Note: the PDK is modified. The flow below ran on IHP SG13G2 with a modified .lib file, in which the cells' delays, pin capacitances and power were randomly rescaled. The results are therefore not those of the original IHP SG13G2. The other PDK files (.lef, .gds, wire RC) are unchanged.

==> src/rtl/rv32_pkg.sv <==
// Shared RV32 decode constants, M-extension state encoding and operand-sign helpers.
package rv32_pkg;

  localparam logic [6:0] FUNCT7_MULDIV = 7'b0000001;

  localparam logic [2:0] F3_MUL    = 3'b000;
  localparam logic [2:0] F3_MULH   = 3'b001;
  localparam logic [2:0] F3_MULHSU = 3'b010;
  localparam logic [2:0] F3_MULHU  = 3'b011;
  localparam logic [2:0] F3_DIV    = 3'b100;
  localparam logic [2:0] F3_DIVU   = 3'b101;
  localparam logic [2:0] F3_REM    = 3'b110;
  localparam logic [2:0] F3_REMU   = 3'b111;

  typedef enum logic [1:0] {
    IDLE = 2'd0,
    CALC = 2'd1,
    FIX  = 2'd2,
    DONE = 2'd3
  } state_t;

  function automatic logic rs1_signed(input logic [2:0] f3);
    return f3 inside {F3_MUL, F3_MULH, F3_MULHSU, F3_DIV, F3_REM};
  endfunction

  function automatic logic rs2_signed(input logic [2:0] f3);
    return f3 inside {F3_MUL, F3_MULH, F3_DIV, F3_REM};
  endfunction

endpackage

==> src/rtl/muldiv_unit_if.sv <==
// EX-stage handshake between the pipeline and the multiply/divide unit.
interface muldiv_unit_if #(parameter int XLEN = 32);
  logic            start;
  logic [2:0]      funct3;
  logic [XLEN-1:0] rs1;
  logic [XLEN-1:0] rs2;
  logic            flush;
  logic            stall;
  logic            busy;
  logic            done;
  logic [XLEN-1:0] result;

  modport master (output start, funct3, rs1, rs2, flush,
                  input  stall, busy, done, result);
  modport slave  (input  start, funct3, rs1, rs2, flush,
                  output stall, busy, done, result);
endinterface

==> src/rtl/muldiv_core.sv <==
// Datapath for the iterative multiply/divide: shift-add accumulator and restoring divider.
module muldiv_core #(
  parameter int XLEN = 32
) (
  input  logic              clk,
  input  logic              rst,
  input  logic              load,
  input  logic              step,
  input  logic              is_div,
  input  logic [XLEN-1:0]   a_mag,
  input  logic [XLEN-1:0]   b_mag,
  output logic [2*XLEN-1:0] product,
  output logic [XLEN-1:0]   quotient,
  output logic [XLEN-1:0]   remainder
);

  // acc low half holds the multiplier (mul) or the dividend/quotient (div)
  logic [2*XLEN-1:0] acc;
  logic [XLEN:0]     prem;
  logic [XLEN-1:0]   opnd;

  logic [XLEN:0]     mul_sum;
  logic [XLEN+1:0]   div_shift;
  logic [XLEN+1:0]   div_trial;

  // One iteration of either shift-add or restoring subtract
  always_comb begin
    mul_sum   = {1'b0, acc[2*XLEN-1:XLEN]} + (acc[0] ? {1'b0, opnd} : '0);
    div_shift = {prem, acc[XLEN-1]};
    div_trial = div_shift - {2'b00, opnd};
  end

  // Datapath registers: load operands, then iterate while step is high
  always_ff @(posedge clk) begin
    if (rst) begin
      acc  <= '0;
      prem <= '0;
      opnd <= '0;
    end else if (load) begin
      acc  <= {{XLEN{1'b0}}, (is_div ? a_mag : b_mag)};
      opnd <= is_div ? b_mag : a_mag;
      prem <= '0;
    end else if (step) begin
      if (is_div) begin
        if (!div_trial[XLEN+1]) begin
          prem <= div_trial[XLEN:0];
          acc  <= {acc[2*XLEN-1:XLEN], acc[XLEN-2:0], 1'b1};
        end else begin
          prem <= div_shift[XLEN:0];
          acc  <= {acc[2*XLEN-1:XLEN], acc[XLEN-2:0], 1'b0};
        end
      end else begin
        acc <= {mul_sum, acc[XLEN-1:1]};
      end
    end
  end

  assign product   = acc;
  assign quotient  = acc[XLEN-1:0];
  assign remainder = prem[XLEN-1:0];

endmodule

==> src/rtl/muldiv_unit.sv <==
// Iterative RV32M multiply/divide unit: FSM, iteration counter, sign fix-up and result register.
module muldiv_unit
  import rv32_pkg::*;
#(
  parameter int XLEN = 32
) (
  input  logic           clk,
  input  logic           rst,
  muldiv_unit_if.slave   bus
);

  localparam int CW = $clog2(XLEN);
  localparam logic [XLEN-1:0] MIN_INT = {1'b1, {(XLEN-1){1'b0}}};

  state_t            state, state_nx;
  logic [2:0]        f3_q;
  logic [CW-1:0]     count;
  logic              a_neg, b_neg;
  logic [XLEN-1:0]   result_q;

  logic              accept, special, div_zero, div_ovf;
  logic              a_neg_in, b_neg_in, stall;
  logic [XLEN-1:0]   a_mag_in, b_mag_in, special_val, fix_val;
  logic [2*XLEN-1:0] product, prod_s;
  logic [XLEN-1:0]   quotient, remainder, quot_s, rem_s;

  // Operand decode, special-case detection and sign fix-up
  always_comb begin
    accept   = (state == IDLE) && bus.start && !bus.flush;
    a_neg_in = rs1_signed(bus.funct3) && bus.rs1[XLEN-1];
    b_neg_in = rs2_signed(bus.funct3) && bus.rs2[XLEN-1];
    a_mag_in = a_neg_in ? -bus.rs1 : bus.rs1;
    b_mag_in = b_neg_in ? -bus.rs2 : bus.rs2;
    div_zero = bus.funct3[2] && (bus.rs2 == '0);
    div_ovf  = ((bus.funct3 == F3_DIV) || (bus.funct3 == F3_REM)) &&
               (bus.rs1 == MIN_INT) && (bus.rs2 == '1);
    special  = div_zero || div_ovf;
    if (div_zero) special_val = bus.funct3[1] ? bus.rs1 : '1;
    else          special_val = bus.funct3[1] ? '0 : MIN_INT;

    prod_s = (a_neg ^ b_neg) ? -product  : product;
    quot_s = (a_neg ^ b_neg) ? -quotient : quotient;
    rem_s  = a_neg ? -remainder : remainder;
    unique case (f3_q)
      F3_MUL:                       fix_val = prod_s[XLEN-1:0];
      F3_MULH, F3_MULHSU, F3_MULHU: fix_val = prod_s[2*XLEN-1:XLEN];
      F3_DIV, F3_DIVU:              fix_val = quot_s;
      default:                      fix_val = rem_s;
    endcase
  end

  // State register
  always_ff @(posedge clk) begin
    if (rst) state <= IDLE;
    else     state <= state_nx;
  end

  // Next-state and pipeline control outputs; flush overrides every transition
  always_comb begin
    state_nx = state;
    stall    = 1'b0;
    unique case (state)
      IDLE: if (accept) begin
              stall    = 1'b1;
              state_nx = special ? DONE : CALC;
            end
      CALC: begin
              stall = 1'b1;
              if (count == '0) state_nx = FIX;
            end
      FIX:  begin
              stall    = 1'b1;
              state_nx = DONE;
            end
      DONE: state_nx = IDLE;
      default: state_nx = IDLE;
    endcase
    if (bus.flush) state_nx = IDLE;
  end

  // Operation context, iteration counter and result register
  always_ff @(posedge clk) begin
    if (rst) begin
      f3_q     <= '0;
      count    <= '0;
      a_neg    <= 1'b0;
      b_neg    <= 1'b0;
      result_q <= '0;
    end else if (accept) begin
      f3_q  <= bus.funct3;
      count <= CW'(XLEN - 1);
      a_neg <= a_neg_in;
      b_neg <= b_neg_in;
      if (special) result_q <= special_val;
    end else if (state == CALC) begin
      count <= count - CW'(1);
    end else if ((state == FIX) && !bus.flush) begin
      result_q <= fix_val;
    end
  end

  muldiv_core #(.XLEN(XLEN)) u_core (
    .clk       (clk),
    .rst       (rst),
    .load      (accept),
    .step      (state == CALC),
    .is_div    (accept ? bus.funct3[2] : f3_q[2]),
    .a_mag     (a_mag_in),
    .b_mag     (b_mag_in),
    .product   (product),
    .quotient  (quotient),
    .remainder (remainder)
  );

  assign bus.stall  = stall;
  assign bus.busy   = (state != IDLE);
  assign bus.done   = (state == DONE);
  assign bus.result = result_q;

endmodule

==> src/flat_wrapper.sv <==
// flat-port wrapper written by rule: the top's interface ports become plain ports
module muldiv_unit_flat import rv32_pkg::*;
#(
  parameter int XLEN = 32
)
  (clk, rst, bus_start, bus_funct3, bus_rs1, bus_rs2, bus_flush, bus_stall, bus_busy, bus_done, bus_result);
  muldiv_unit_if #(.XLEN(XLEN)) bus_i ();
  input  logic clk;
  input  logic rst;
  input wire logic [$bits(bus_i.start)-1:0] bus_start;
  input wire logic [$bits(bus_i.funct3)-1:0] bus_funct3;
  input wire logic [$bits(bus_i.rs1)-1:0] bus_rs1;
  input wire logic [$bits(bus_i.rs2)-1:0] bus_rs2;
  input wire logic [$bits(bus_i.flush)-1:0] bus_flush;
  output wire logic [$bits(bus_i.stall)-1:0] bus_stall;
  output wire logic [$bits(bus_i.busy)-1:0] bus_busy;
  output wire logic [$bits(bus_i.done)-1:0] bus_done;
  output wire logic [$bits(bus_i.result)-1:0] bus_result;
  assign bus_i.start = bus_start;
  assign bus_i.funct3 = bus_funct3;
  assign bus_i.rs1 = bus_rs1;
  assign bus_i.rs2 = bus_rs2;
  assign bus_i.flush = bus_flush;
  assign bus_stall = bus_i.stall;
  assign bus_busy = bus_i.busy;
  assign bus_done = bus_i.done;
  assign bus_result = bus_i.result;
  muldiv_unit #(.XLEN(XLEN)) u_core (.clk(clk), .rst(rst), .bus(bus_i));
endmodule
==> config.mk <==
export PLATFORM = ihp-sg13g2
export DESIGN_NAME = muldiv_unit_flat
export DESIGN_NICKNAME = d
export VERILOG_FILES = /design/src/rtl/rv32_pkg.sv /design/src/rtl/muldiv_unit_if.sv /design/src/rtl/muldiv_core.sv /design/src/rtl/muldiv_unit.sv /design/src/flat_wrapper.sv
export SDC_FILE = /design/constraint.sdc
export NUM_CORES = 1
export LEC_CHECK = 0
export BUFFER_PORTS_ARGS = -buffer_cell sg13g2_buf_1
export CAP_MARGIN = 10
export CORE_MARGIN = 25
export CORE_UTILIZATION = 29
export CTS_CLUSTER_DIAMETER = 100
export DETAILED_ROUTE_END_ITERATION = 7
export LIB_FILES = /design/modified/sg13g2_stdcell_typ_1p20V_25C.lib
export SLEW_MARGIN = 40
export SYNTH_ARGS = -nofsm -noshare
export SYNTH_HDL_FRONTEND = slang
export SYNTH_SLANG_ARGS = --single-unit
==> constraint.sdc <==
create_clock -name clk -period 3.95 [get_ports clk]
set_clock_uncertainty 0.1 [all_clocks]
set_input_delay 0.79 -clock clk [delete_from_list [all_inputs] [get_ports clk]]
set_output_delay 0.79 -clock clk [all_outputs]
set_load 0.02 [all_outputs]
==> ihp-sg13g2_excerpts/config.mk <==
# Excerpt of ihp-sg13g2/config.mk
# A value set with ?= is a default, which the design's own settings replace.
export DONT_USE_CELLS += \
sg13g2_lgcp_1 \
sg13g2_sighold \
sg13g2_slgcp_1 \
sg13g2_dfrbp_2
export IO_PLACER_V ?= Metal2
export IO_PLACER_H ?= Metal3
export CORE_MARGIN ?= 17.5
export PLACE_DENSITY ?= 0.65
export MIN_ROUTING_LAYER    ?= Metal2
export MAX_ROUTING_LAYER    ?= Metal5
==> ihp-sg13g2_excerpts/tech.lef <==
# Excerpt of ihp-sg13g2/lef/sg13g2_tech.lef
LAYER Metal2
  TYPE ROUTING ;
  DIRECTION VERTICAL ;
  PITCH 0.48 ;
  WIDTH 0.20 ;
END Metal2
LAYER Metal3
  TYPE ROUTING ;
  DIRECTION HORIZONTAL ;
  PITCH 0.42 ;
  WIDTH 0.20 ;
END Metal3
LAYER Metal4
  TYPE ROUTING ;
  DIRECTION VERTICAL ;
  PITCH 0.48 ;
  WIDTH 0.20 ;
END Metal4
LAYER Metal5
  TYPE ROUTING ;
  DIRECTION HORIZONTAL ;
  PITCH 0.42 ;
  WIDTH 0.20 ;
END Metal5
# Excerpt of ihp-sg13g2/lef/sg13g2_stdcell.lef
SITE CoreSite
  CLASS CORE ;
  SIZE 0.48 BY 3.78 ;
END CoreSite
==> ihp-sg13g2_excerpts/setRC.tcl <==
# Excerpt of ihp-sg13g2/setRC.tcl
# kohm/um and pF/um, for estimates until the routed wires are extracted.
set_layer_rc -layer Metal2 -resistance 2.53519E-03 -capacitance 1.69121E-04
set_layer_rc -layer Metal3 -resistance 1.54329E-03 -capacitance 1.82832E-04
set_layer_rc -layer Metal4 -resistance 6.31424E-04 -capacitance 1.66454E-04
set_layer_rc -layer Metal5 -resistance 6.84051E-04 -capacitance 8.57431E-05
set_wire_rc -signal -resistance 2.07259E-03 -capacitance 1.73072E-04
set_wire_rc -clock -resistance 2.48603E-03 -capacitance 1.44812E-04
==> ihp-sg13g2_excerpts/modified/cells.lib <==
/* modified .lib (not the original values) */
/* An excerpt, not the whole library; the values are the modified ones that the flow read. It holds,
   for a selection of cell families, the type with the most instances after synthesis. It also
   covers part of the worst setup path after layout. Delay tables are given for some arcs of that
   path, cut to the rows and columns near its slews and loads. Further tables are examples, with
   their first few index points only. Everything else is left out. */
/* /design/modified/sg13g2_stdcell_typ_1p20V_25C.lib (modified) */
library (sg13g2_stdcell_typ_1p20V_25C) {
  delay_model : table_lookup;
  capacitive_load_unit (1,pf);
  leakage_power_unit : "1pW";
  time_unit : "1ns";
  voltage_unit : "1V";
  input_threshold_pct_fall : 50;
  input_threshold_pct_rise : 50;
  nom_voltage : 1.2;
  output_threshold_pct_fall : 50;
  output_threshold_pct_rise : 50;
  slew_lower_threshold_pct_fall : 20;
  slew_lower_threshold_pct_rise : 20;
  slew_upper_threshold_pct_fall : 80;
  slew_upper_threshold_pct_rise : 80;
  power_lut_template (POWER_7x7ds1) {
    variable_1 : input_transition_time;
    variable_2 : total_output_net_capacitance;
  }
  lu_table_template (TIMING_DELAY_7x7ds1) {
    variable_1 : input_net_transition;
    variable_2 : total_output_net_capacitance;
  }
  power_lut_template (passive_POWER_7x1ds1) {
    variable_1 : input_transition_time;
  }
  cell (sg13g2_a21oi_1) {
    area : 9.072;
    cell_leakage_power : 129.359;
    pin (Y) {
      direction : "output";
      function : "!((A1*A2)+B1)";
      internal_power () {
        related_pin : "B1";
        rise_power (POWER_7x7ds1) {
          index_1 ("0.0186, 0.0966");
          index_2 ("0.001, 0.0234, 0.039");
          values ( \
            "0.00143311, 0.00171904, 0.00169266", \
            "0.00139512, 0.00156001, 0.0015907" \
          );
        }
      }
    }
    pin (A1) {
      direction : "input";
      capacitance : 0.0020796;
    }
    pin (A2) {
      direction : "input";
      capacitance : 0.00210415;
    }
    pin (B1) {
      direction : "input";
      capacitance : 0.00198602;
    }
  }
  cell (sg13g2_a21oi_2) {
    area : 14.5152;
    pin (Y) {
      direction : "output";
      function : "!((A1*A2)+B1)";
      timing () {
        related_pin : "A2";
        timing_sense : negative_unate;
        timing_type : combinational;
        cell_fall (TIMING_DELAY_7x7ds1) {
          index_1 ("0.0966, 0.174, 0.3294");
          index_2 ("0.001, 0.0468");
          values ( \
            "0.0604564, 0.154275", \
            "0.0762402, 0.18267", \
            "0.0979352, 0.229566" \
          );
        }
      }
    }
    pin (A1) {
      direction : "input";
      capacitance : 0.004011;
    }
    pin (A2) {
      direction : "input";
      capacitance : 0.00419539;
    }
    pin (B1) {
      direction : "input";
      capacitance : 0.00389168;
    }
  }
  cell (sg13g2_and2_1) {
    area : 9.072;
    cell_leakage_power : 141.738;
    pin (X) {
      direction : "output";
      function : "(A*B)";
      timing () {
        related_pin : "A";
        timing_sense : positive_unate;
        timing_type : combinational;
        cell_rise (TIMING_DELAY_7x7ds1) {
          index_1 ("0.0186, 0.0966");
          index_2 ("0.001, 0.0234");
          values ( \
            "0.0543639, 0.110767", \
            "0.0807595, 0.137961" \
          );
        }
      }
    }
    pin (A) {
      direction : "input";
      capacitance : 0.0019832;
    }
    pin (B) {
      direction : "input";
      capacitance : 0.00197817;
    }
  }
  cell (sg13g2_buf_1) {
    area : 7.2576;
    cell_leakage_power : 105.904;
    pin (X) {
      direction : "output";
      function : "A";
      timing () {
        related_pin : "A";
        timing_sense : positive_unate;
        timing_type : combinational;
        cell_rise (TIMING_DELAY_7x7ds1) {
          index_1 ("0.0966, 0.174, 0.3294");
          index_2 ("0.001, 0.0234, 0.039");
          values ( \
            "0.112845, 0.20295, 0.26231", \
            "0.141152, 0.232259, 0.291506", \
            "0.180755, 0.275677, 0.334813" \
          );
        }
      }
    }
    pin (A) {
      direction : "input";
      capacitance : 0.00203705;
    }
  }
  cell (sg13g2_dfrbpq_1) {
    area : 48.9888;
    cell_leakage_power : 382.887;
    pin (Q) {
      direction : "output";
      function : "IQ";
      timing () {
        related_pin : "CLK";
        timing_sense : non_unate;
        timing_type : rising_edge;
        cell_rise (TIMING_DELAY_7x7ds1) {
          index_1 ("0.0186, 0.0966");
          index_2 ("0.0234, 0.039, 0.0648");
          values ( \
            "0.301316, 0.360226, 0.457969", \
            "0.353195, 0.412262, 0.509519" \
          );
        }
      }
    }
    pin (CLK) {
      direction : "input";
      capacitance : 0.00252041;
      internal_power () {
        rise_power (passive_POWER_7x1ds1) {
          index_1 ("0.0186, 0.0966");
          values ( \
            "0.0107154, 0.0103407" \
          );
        }
      }
    }
    pin (D) {
      direction : "input";
      capacitance : 0.00129185;
    }
    pin (RESET_B) {
      direction : "input";
      capacitance : 0.00462886;
    }
    ff (IQ,IQN) {
      clear : "RESET_B'";
      clocked_on : "CLK";
      next_state : "D";
    }
  }
  cell (sg13g2_inv_1) {
    area : 5.4432;
    cell_leakage_power : 85.6844;
    pin (Y) {
      direction : "output";
      function : "!(A)";
      timing () {
        related_pin : "A";
        timing_sense : negative_unate;
        timing_type : combinational;
        cell_rise (TIMING_DELAY_7x7ds1) {
          index_1 ("0.0186, 0.0966");
          index_2 ("0.001, 0.0234, 0.039");
          values ( \
            "0.0224155, 0.0925376, 0.139669", \
            "0.0434184, 0.138843, 0.187853" \
          );
        }
      }
    }
    pin (A) {
      direction : "input";
      capacitance : 0.00246601;
    }
  }
  cell (sg13g2_mux2_1) {
    area : 18.144;
    cell_leakage_power : 229.095;
    pin (X) {
      direction : "output";
      function : "(!S*A0)+(S*A1)";
      timing () {
        related_pin : "A0";
        timing_sense : positive_unate;
        timing_type : combinational;
        cell_rise (TIMING_DELAY_7x7ds1) {
          index_1 ("0.0186, 0.0966");
          index_2 ("0.001, 0.0234");
          values ( \
            "0.103424, 0.195873", \
            "0.149915, 0.242799" \
          );
        }
      }
    }
    pin (A0) {
      direction : "input";
      capacitance : 0.00230786;
    }
    pin (A1) {
      direction : "input";
      capacitance : 0.00239423;
    }
    pin (S) {
      direction : "input";
      capacitance : 0.00419176;
    }
  }
  cell (sg13g2_nand2_1) {
    area : 7.2576;
    cell_leakage_power : 94.2449;
    pin (Y) {
      direction : "output";
      function : "!(A*B)";
    }
    pin (A) {
      direction : "input";
      capacitance : 0.00199129;
    }
    pin (B) {
      direction : "input";
      capacitance : 0.0020549;
    }
  }
  cell (sg13g2_nand3_1) {
    area : 9.072;
    pin (Y) {
      direction : "output";
      function : "!(A*B*C)";
      timing () {
        related_pin : "B";
        timing_sense : negative_unate;
        timing_type : combinational;
        cell_fall (TIMING_DELAY_7x7ds1) {
          index_1 ("0.0186, 0.0966, 0.174");
          index_2 ("0.0234, 0.039, 0.0648");
          values ( \
            "0.226372, 0.337973, 0.522491", \
            "0.267678, 0.379842, 0.564577", \
            "0.305533, 0.419656, 0.605042" \
          );
        }
      }
    }
    pin (A) {
      direction : "input";
      capacitance : 0.00198704;
    }
    pin (B) {
      direction : "input";
      capacitance : 0.00207655;
    }
    pin (C) {
      direction : "input";
      capacitance : 0.00205563;
    }
  }
  cell (sg13g2_nor2_1) {
    area : 7.2576;
    cell_leakage_power : 111.947;
    pin (Y) {
      direction : "output";
      function : "!(A+B)";
      timing () {
        related_pin : "A";
        timing_sense : negative_unate;
        timing_type : combinational;
        cell_rise (TIMING_DELAY_7x7ds1) {
          index_1 ("0.0186, 0.0966, 0.174");
          index_2 ("0.001, 0.0234, 0.039");
          values ( \
            "0.0411089, 0.169459, 0.257442", \
            "0.0642984, 0.199959, 0.288239", \
            "0.0768986, 0.226572, 0.315977" \
          );
        }
      }
    }
    pin (A) {
      direction : "input";
      capacitance : 0.00273661;
    }
    pin (B) {
      direction : "input";
      capacitance : 0.00262715;
    }
  }
  cell (sg13g2_o21ai_1) {
    area : 9.072;
    cell_leakage_power : 145.636;
    pin (Y) {
      direction : "output";
      function : "!((A1+A2)*B1)";
      timing () {
        related_pin : "A2";
        timing_sense : negative_unate;
        timing_type : combinational;
        cell_rise (TIMING_DELAY_7x7ds1) {
          index_1 ("0.0186, 0.0966");
          index_2 ("0.001, 0.0234");
          values ( \
            "0.061408, 0.227182", \
            "0.0922923, 0.264592" \
          );
        }
      }
    }
    pin (A1) {
      direction : "input";
      capacitance : 0.00279839;
    }
    pin (A2) {
      direction : "input";
      capacitance : 0.0027727;
    }
    pin (B1) {
      direction : "input";
      capacitance : 0.00266399;
    }
  }
  cell (sg13g2_or2_1) {
    area : 9.072;
    cell_leakage_power : 105.703;
    pin (X) {
      direction : "output";
      function : "(A+B)";
      timing () {
        related_pin : "A";
        timing_sense : positive_unate;
        timing_type : combinational;
        cell_rise (TIMING_DELAY_7x7ds1) {
          index_1 ("0.0186, 0.0966");
          index_2 ("0.001, 0.0234");
          values ( \
            "0.0631307, 0.137022", \
            "0.104754, 0.179231" \
          );
        }
      }
    }
    pin (A) {
      direction : "input";
      capacitance : 0.001975;
    }
    pin (B) {
      direction : "input";
      capacitance : 0.0018377;
    }
  }
  cell (sg13g2_tiehi) {
    area : 7.2576;
    cell_leakage_power : 38.9043;
    pin (L_HI) {
      direction : "output";
      function : "1";
    }
  }
  cell (sg13g2_xnor2_1) {
    area : 14.5152;
    cell_leakage_power : 185.029;
    pin (Y) {
      direction : "output";
      function : "!(A^B)";
      timing () {
        related_pin : "A";
        timing_sense : non_unate;
        timing_type : combinational;
        cell_rise (TIMING_DELAY_7x7ds1) {
          index_1 ("0.0186, 0.0966");
          index_2 ("0.001, 0.0234");
          values ( \
            "0.0500444, 0.171502", \
            "0.0753828, 0.201096" \
          );
        }
      }
      internal_power () {
        related_pin : "B";
        rise_power (POWER_7x7ds1) {
          index_1 ("0.0186, 0.0966");
          index_2 ("0.001, 0.0234");
          values ( \
            "0.00652282, 0.00649571", \
            "0.00624633, 0.0063756" \
          );
        }
      }
    }
    pin (A) {
      direction : "input";
      capacitance : 0.00460987;
    }
    pin (B) {
      direction : "input";
      capacitance : 0.00417241;
    }
  }
}
The following results are with the modified .lib, not the original.
; Use of the excerpt's cells after synthesis
[synth_cell_usage]
columns = lib_cell, count, area_um2
row1 = nor2_1, 313, 2271.6
row2 = a21oi_1, 306, 2776.0
row3 = o21ai_1, 304, 2757.9
row4 = buf_1, 296, 2148.2
row5 = nand2_1, 283, 2053.9
row6 = xnor2_1, 205, 2975.6
row7 = dfrbpq_1, 173, 8475.1
row8 = inv_1, 104, 566.1
row9 = nand3_1, 50, 453.6
row10 = and2_1, 48, 435.5
row11 = or2_1, 37, 335.7
row12 = mux2_1, 25, 453.6
row13 = a21oi_2, 1, 14.5
row14 = tiehi, 1, 7.3
row15 = types not in the excerpt (25), 621, 7254.5
row16 = total, 2767, 32979.1

; Slew, load and delay along the final worst setup path
; Loads are pin plus wire capacitance. Wire resistance can move a delay away from a plain table lookup.
[layout_path_start]
kind = register to register
launch_clock_arrival_ns = 0.4198
[layout_path_arcs]
columns = lib_cell, arc, edges, wire_delay_in_ns, input_transition_ns, fanout, load_cap_pF, arc_delay_ns, out_arrival_ns
row1 = dfrbpq_1, CLK to Q, rise to rise, 0.0000, 0.0335, 7, 0.0301, 0.3364, 0.7561
row2 = buf_2, A to X, rise to rise, 0.0002, 0.1736, 8, 0.0318, 0.2259, 0.9823
row3 = buf_1, A to X, rise to rise, 0.0010, 0.1051, 8, 0.0338, 0.2454, 1.2286
row4 = buf_1, A to X, rise to rise, 0.0006, 0.1952, 6, 0.0201, 0.2245, 1.4537
row5 = buf_1, A to X, rise to rise, 0.0001, 0.1240, 6, 0.0220, 0.2076, 1.6614
row6 = o21ai_1, B1 to Y, rise to fall, 0.0004, 0.1328, 1, 0.0031, 0.0717, 1.7335
row7 = nand2b_1, B to Y, fall to rise, 0.0000, 0.0589, 1, 0.0036, 0.0576, 1.7911
row8 = o21ai_1, B1 to Y, rise to fall, 0.0000, 0.0437, 2, 0.0056, 0.0606, 1.8518
row9 = nand4_1, C to Y, fall to rise, 0.0000, 0.0786, 2, 0.0105, 0.1065, 1.9583
row10 = o21ai_1, A1 to Y, rise to fall, 0.0001, 0.0919, 2, 0.0057, 0.0976, 2.0560
row11 = a21o_1, B1 to X, fall to fall, 0.0000, 0.0626, 3, 0.0164, 0.1343, 2.1904
row12 = o21ai_1, A1 to Y, fall to rise, 0.0004, 0.0586, 6, 0.0278, 0.2836, 2.4744
row13 = a21oi_2, A2 to Y, rise to fall, 0.0007, 0.3124, 3, 0.0123, 0.1274, 2.6025
row14 = o21ai_1, A1 to Y, fall to rise, 0.0000, 0.0766, 1, 0.0038, 0.1135, 2.7160
row15 = nand3_1, B to Y, rise to fall, 0.0000, 0.0811, 6, 0.0262, 0.2797, 2.9957
row16 = buf_1, A to X, fall to fall, 0.0004, 0.2790, 6, 0.0179, 0.2305, 3.2267
row17 = o21ai_1, A2 to Y, fall to rise, 0.0001, 0.0935, 1, 0.0035, 0.1102, 3.3370
row18 = a221oi_1, B1 to Y, rise to fall, 0.0000, 0.0841, 1, 0.0034, 0.0733, 3.4103
row19 = a221oi_1, B2 to Y, fall to rise, 0.0000, 0.0754, 1, 0.0024, 0.1241, 3.5344
row20 = nand3_1, A to Y, rise to fall, 0.0000, 0.0901, 1, 0.0018, 0.0870, 3.6214
[layout_capture]
t_arrival_ns = 3.6214
required_ns = 4.1024
path_slack_ns = 0.4810

The following results are with the modified .lib, not the original.
==> impl_metrics.yaml <==
status:
  outcome: "finished, violations left"
  failed_checks: "fanout limit"
sta:
  period_needed_ps: 3469
  setup_viol: 0
  drv_fanout: 1
  tightest_slew_ps: 697.7
  setup_slack_ps: 481.0
  rsz0062_at_grt: "false"
  hold_ws_ps: 283.5
  fmax_ghz: 0.2883
  hold_viol_final: 0
  fin_setup_tns_ps: 0
  max_slew_margin_pct: 72.18
  fin_crit_sh_pct: 87.82
  slew_viol_final: 0
power:
  internal_power_mw: 4.457
  netSwitchingPower_mw: 1.315
  ir_worst_vdd_v: 0.003223
  clkPwrFrac_pct: 42.9
  seq_power_share_pct: 42.2
  power_frac_comb_pct: 14.9
  p_total_mw: 5.775
  power.density_nw_per_um2: 162.1
  p_leak_nw: 3427
  switching_share_pct: 22.77
critical_path:
  arrival_ps: 3620
  worstPathMaxFanout: 8
  critPathCaptureType: "flop"
  cp-start-kind: "flop"
  critical_path_class: "flop to flop"
  crit_required_ps: 4100
placement:
  dpl_cell_area_sq_um: 33330
  io_buffers: 105
  place_ws_ps: 235.9
  dp_hpwl_mm: 71.31
  place_congestion: 0.5427
logic_synthesis:
  yosysWarningCount: 1
  ys_top_cells_by_area: "dfrbpq_1 26%, xnor2_1 9.0%, a21oi_1 8.4%, o21ai_1 8.4%, nor2_1 6.9%"
  synth.top_cell.area_share_pct: 25.70
  synthCells: 2767
  synth_cell_types: 39
  netlist_area_sq_um: 32980
  ys_ff_latch: 173
  ys_seq_area_share_pct: 25.70
  synth_top_cell_by_area: "dfrbpq_1"
  avgSynthCellArea_sq_um: 11.92
  synth-main-ff-cell: "dfrbpq_1"
run:
  cap_violations: 0
finish:
  syn_to_final_growth_pct: 7.993
  final_cell_mix: "355 x buf_1, 313 x nor2_1, 306 x a21oi_1, 304 x o21ai_1, 283 x nand2_1"
  fin_nets: 3014
  diodes: 0
  stdcell_area_sq_um: 35620
  layout_commonest_cell: "buf_1"
  drive_gt1_share_pct: 2.640
  num-fill-cells: 7644
min_path:
  min_path_type: "flop to flop"
grt:
  grt.overflow.total: 0
  grt_max_degree: 17
  antenna_found_initial: 0
  grt_pass1_vias: 18300
  grt.total_usage_pct: 7.394
  grt_pass1_wl_mm: 128.4
clock_network:
  clock-sinks: 173
  ctsRootBufferMaster: "buf_16"
  h-tree-depth: 5
  cts_hold_buf: 0
  post_cts_resized: 0
  cts_setup_buffers: 0
  clkLatencyLatePin_ps: 420
  tritoncts.num_buffers: 49
  path_clk_slew_ps: 30
  cts_tree: "done"
  clock_path_buffers: 3
route:
  ant_nets: 0
  dr.pass1.iters: 5
  via_per_inst: 6.433
  wl_per_cell_um: 29.21
  routed-via-count: 19000
  postRouteWirelength_mm: 86.29
  drt_iter0_drc: 1318
  drc: 0
floorplanning:
  num_io_pins: 106
  dieArea_sq_um: 150000
  start_util_pct: 29.47
  die_h_um: 387.2
  core_area_sq_um: 111900
  rows: 88
  die_w_um: 387.2
  well_tap_count: 0
==> stage by stage <==
step | cells | utilization [%]
2_1_floorplan | 2939 | -
3_3_place_gp | 2892 | 29.77
3_5_place_dp | 2892 | 29.77
4_1_cts | 2954 | 31.82
5_1_grt | 2954 | 31.82
6_report | 2954 | 31.82
==> flip-flops by register name (all words and copies together) (netlist names) <==
register / cells
u_core.b_neg: 1
u_core.u_core.product: 64
u_core.state: 2
u_core.bus.result: 32
u_core.count: 5
u_core.a_neg: 1
u_core.f3_q: 3
u_core.u_core.prem: 33
u_core.u_core.opnd: 32
==> layout make-up <==
type | instances | area, sq um | area share (%)
clock buffer | 49 | 2223 | 6.240
tie | 173 | 1256 | 3.525
sequential | 173 | 8475 | 23.79
timing repair buffer | 364 | 2673 | 7.503
inverter | 106 | 584.2 | 1.640
clock inverter | 13 | 70.76 | 0.1987
multi-input combinational | 2076 | 20340 | 57.10
==> cells in the mapped netlist, types with 35 or more instances <==
master and instances:
a22oi_1 81, xor2_1 67, buf_2 69, nand2_1 283
nor2_1 313, o21ai_1 304, nand2b_1 58, buf_1 296
a21oi_1 306, xnor2_1 205, dfrbpq_1 173, nor3_1 80
a221oi_1 35, and2_1 48, or2_1 37, nand3_1 50
nor2b_1 38, inv_1 104
==> metal layers <==
layer	routed length (um)	share of wire, %	track usage, %	vias to the layer above
Metal5	29	0.034	0	-
Metal4	6315	7.3	0.4749	7
Metal3	39520	46	12.31	748
Metal2	40430	47	17.29	8782
Metal1	-	-	-	9466
==> final timing paths <==
| kind | cells past startpoint | endpoint | slack [ps] | startpoint |
|---|---|---|---|---|
| worst max-delay path | 19 | u_core.u_core.product[63] | 480 | u_core.u_core.product[0] |
| worst min-delay path | 2 | u_core.u_core.product[43] | 280 | u_core.u_core.product[43] |
| worst max register to register | 19 | u_core.u_core.product[63] | 480 | u_core.u_core.product[0] |
| worst min register to register | 2 | u_core.u_core.product[43] | 280 | u_core.u_core.product[43] |
==> power by group through the flow <==
stage	Clock, mW	Sequential, mW	Combinational (mW)
floorplan	0	2.41	0.658
global placement	0	2.46	0.833
detailed placement	0	2.46	0.839
CTS	2.49	2.43	0.845
global route	2.58	2.44	0.958
finish	2.48	2.43	0.861
==> worst max-delay path: stages (launching register included) <==
cell,delay (ps)
dfrbpq_1,340
buf_2,230
buf_1,250
buf_1,220
buf_1,210
o21ai_1,70
nand2b_1,60
o21ai_1,60
nand4_1,110
o21ai_1,100
a21o_1,130
o21ai_1,280
a21oi_2,130
o21ai_1,110
nand3_1,280
buf_1,230
o21ai_1,110
a221oi_1,70
a221oi_1,120
nand3_1,90
==> logic make-up (layout without fill, tap and decap cells) <==
logic type,count (synthesis),after routing,synth area share [%]
other,1,173,0.02201
and+or+nand+nor,1025,1025,26.24
DFF,173,173,25.70
buffers and inverters,517,532,12.62
muxes,25,25,1.375
xor gates and xnor gates,272,272,11.97
AOI/OAI and AO/OA,754,754,22.07
(Power assumes the default switching activity.)
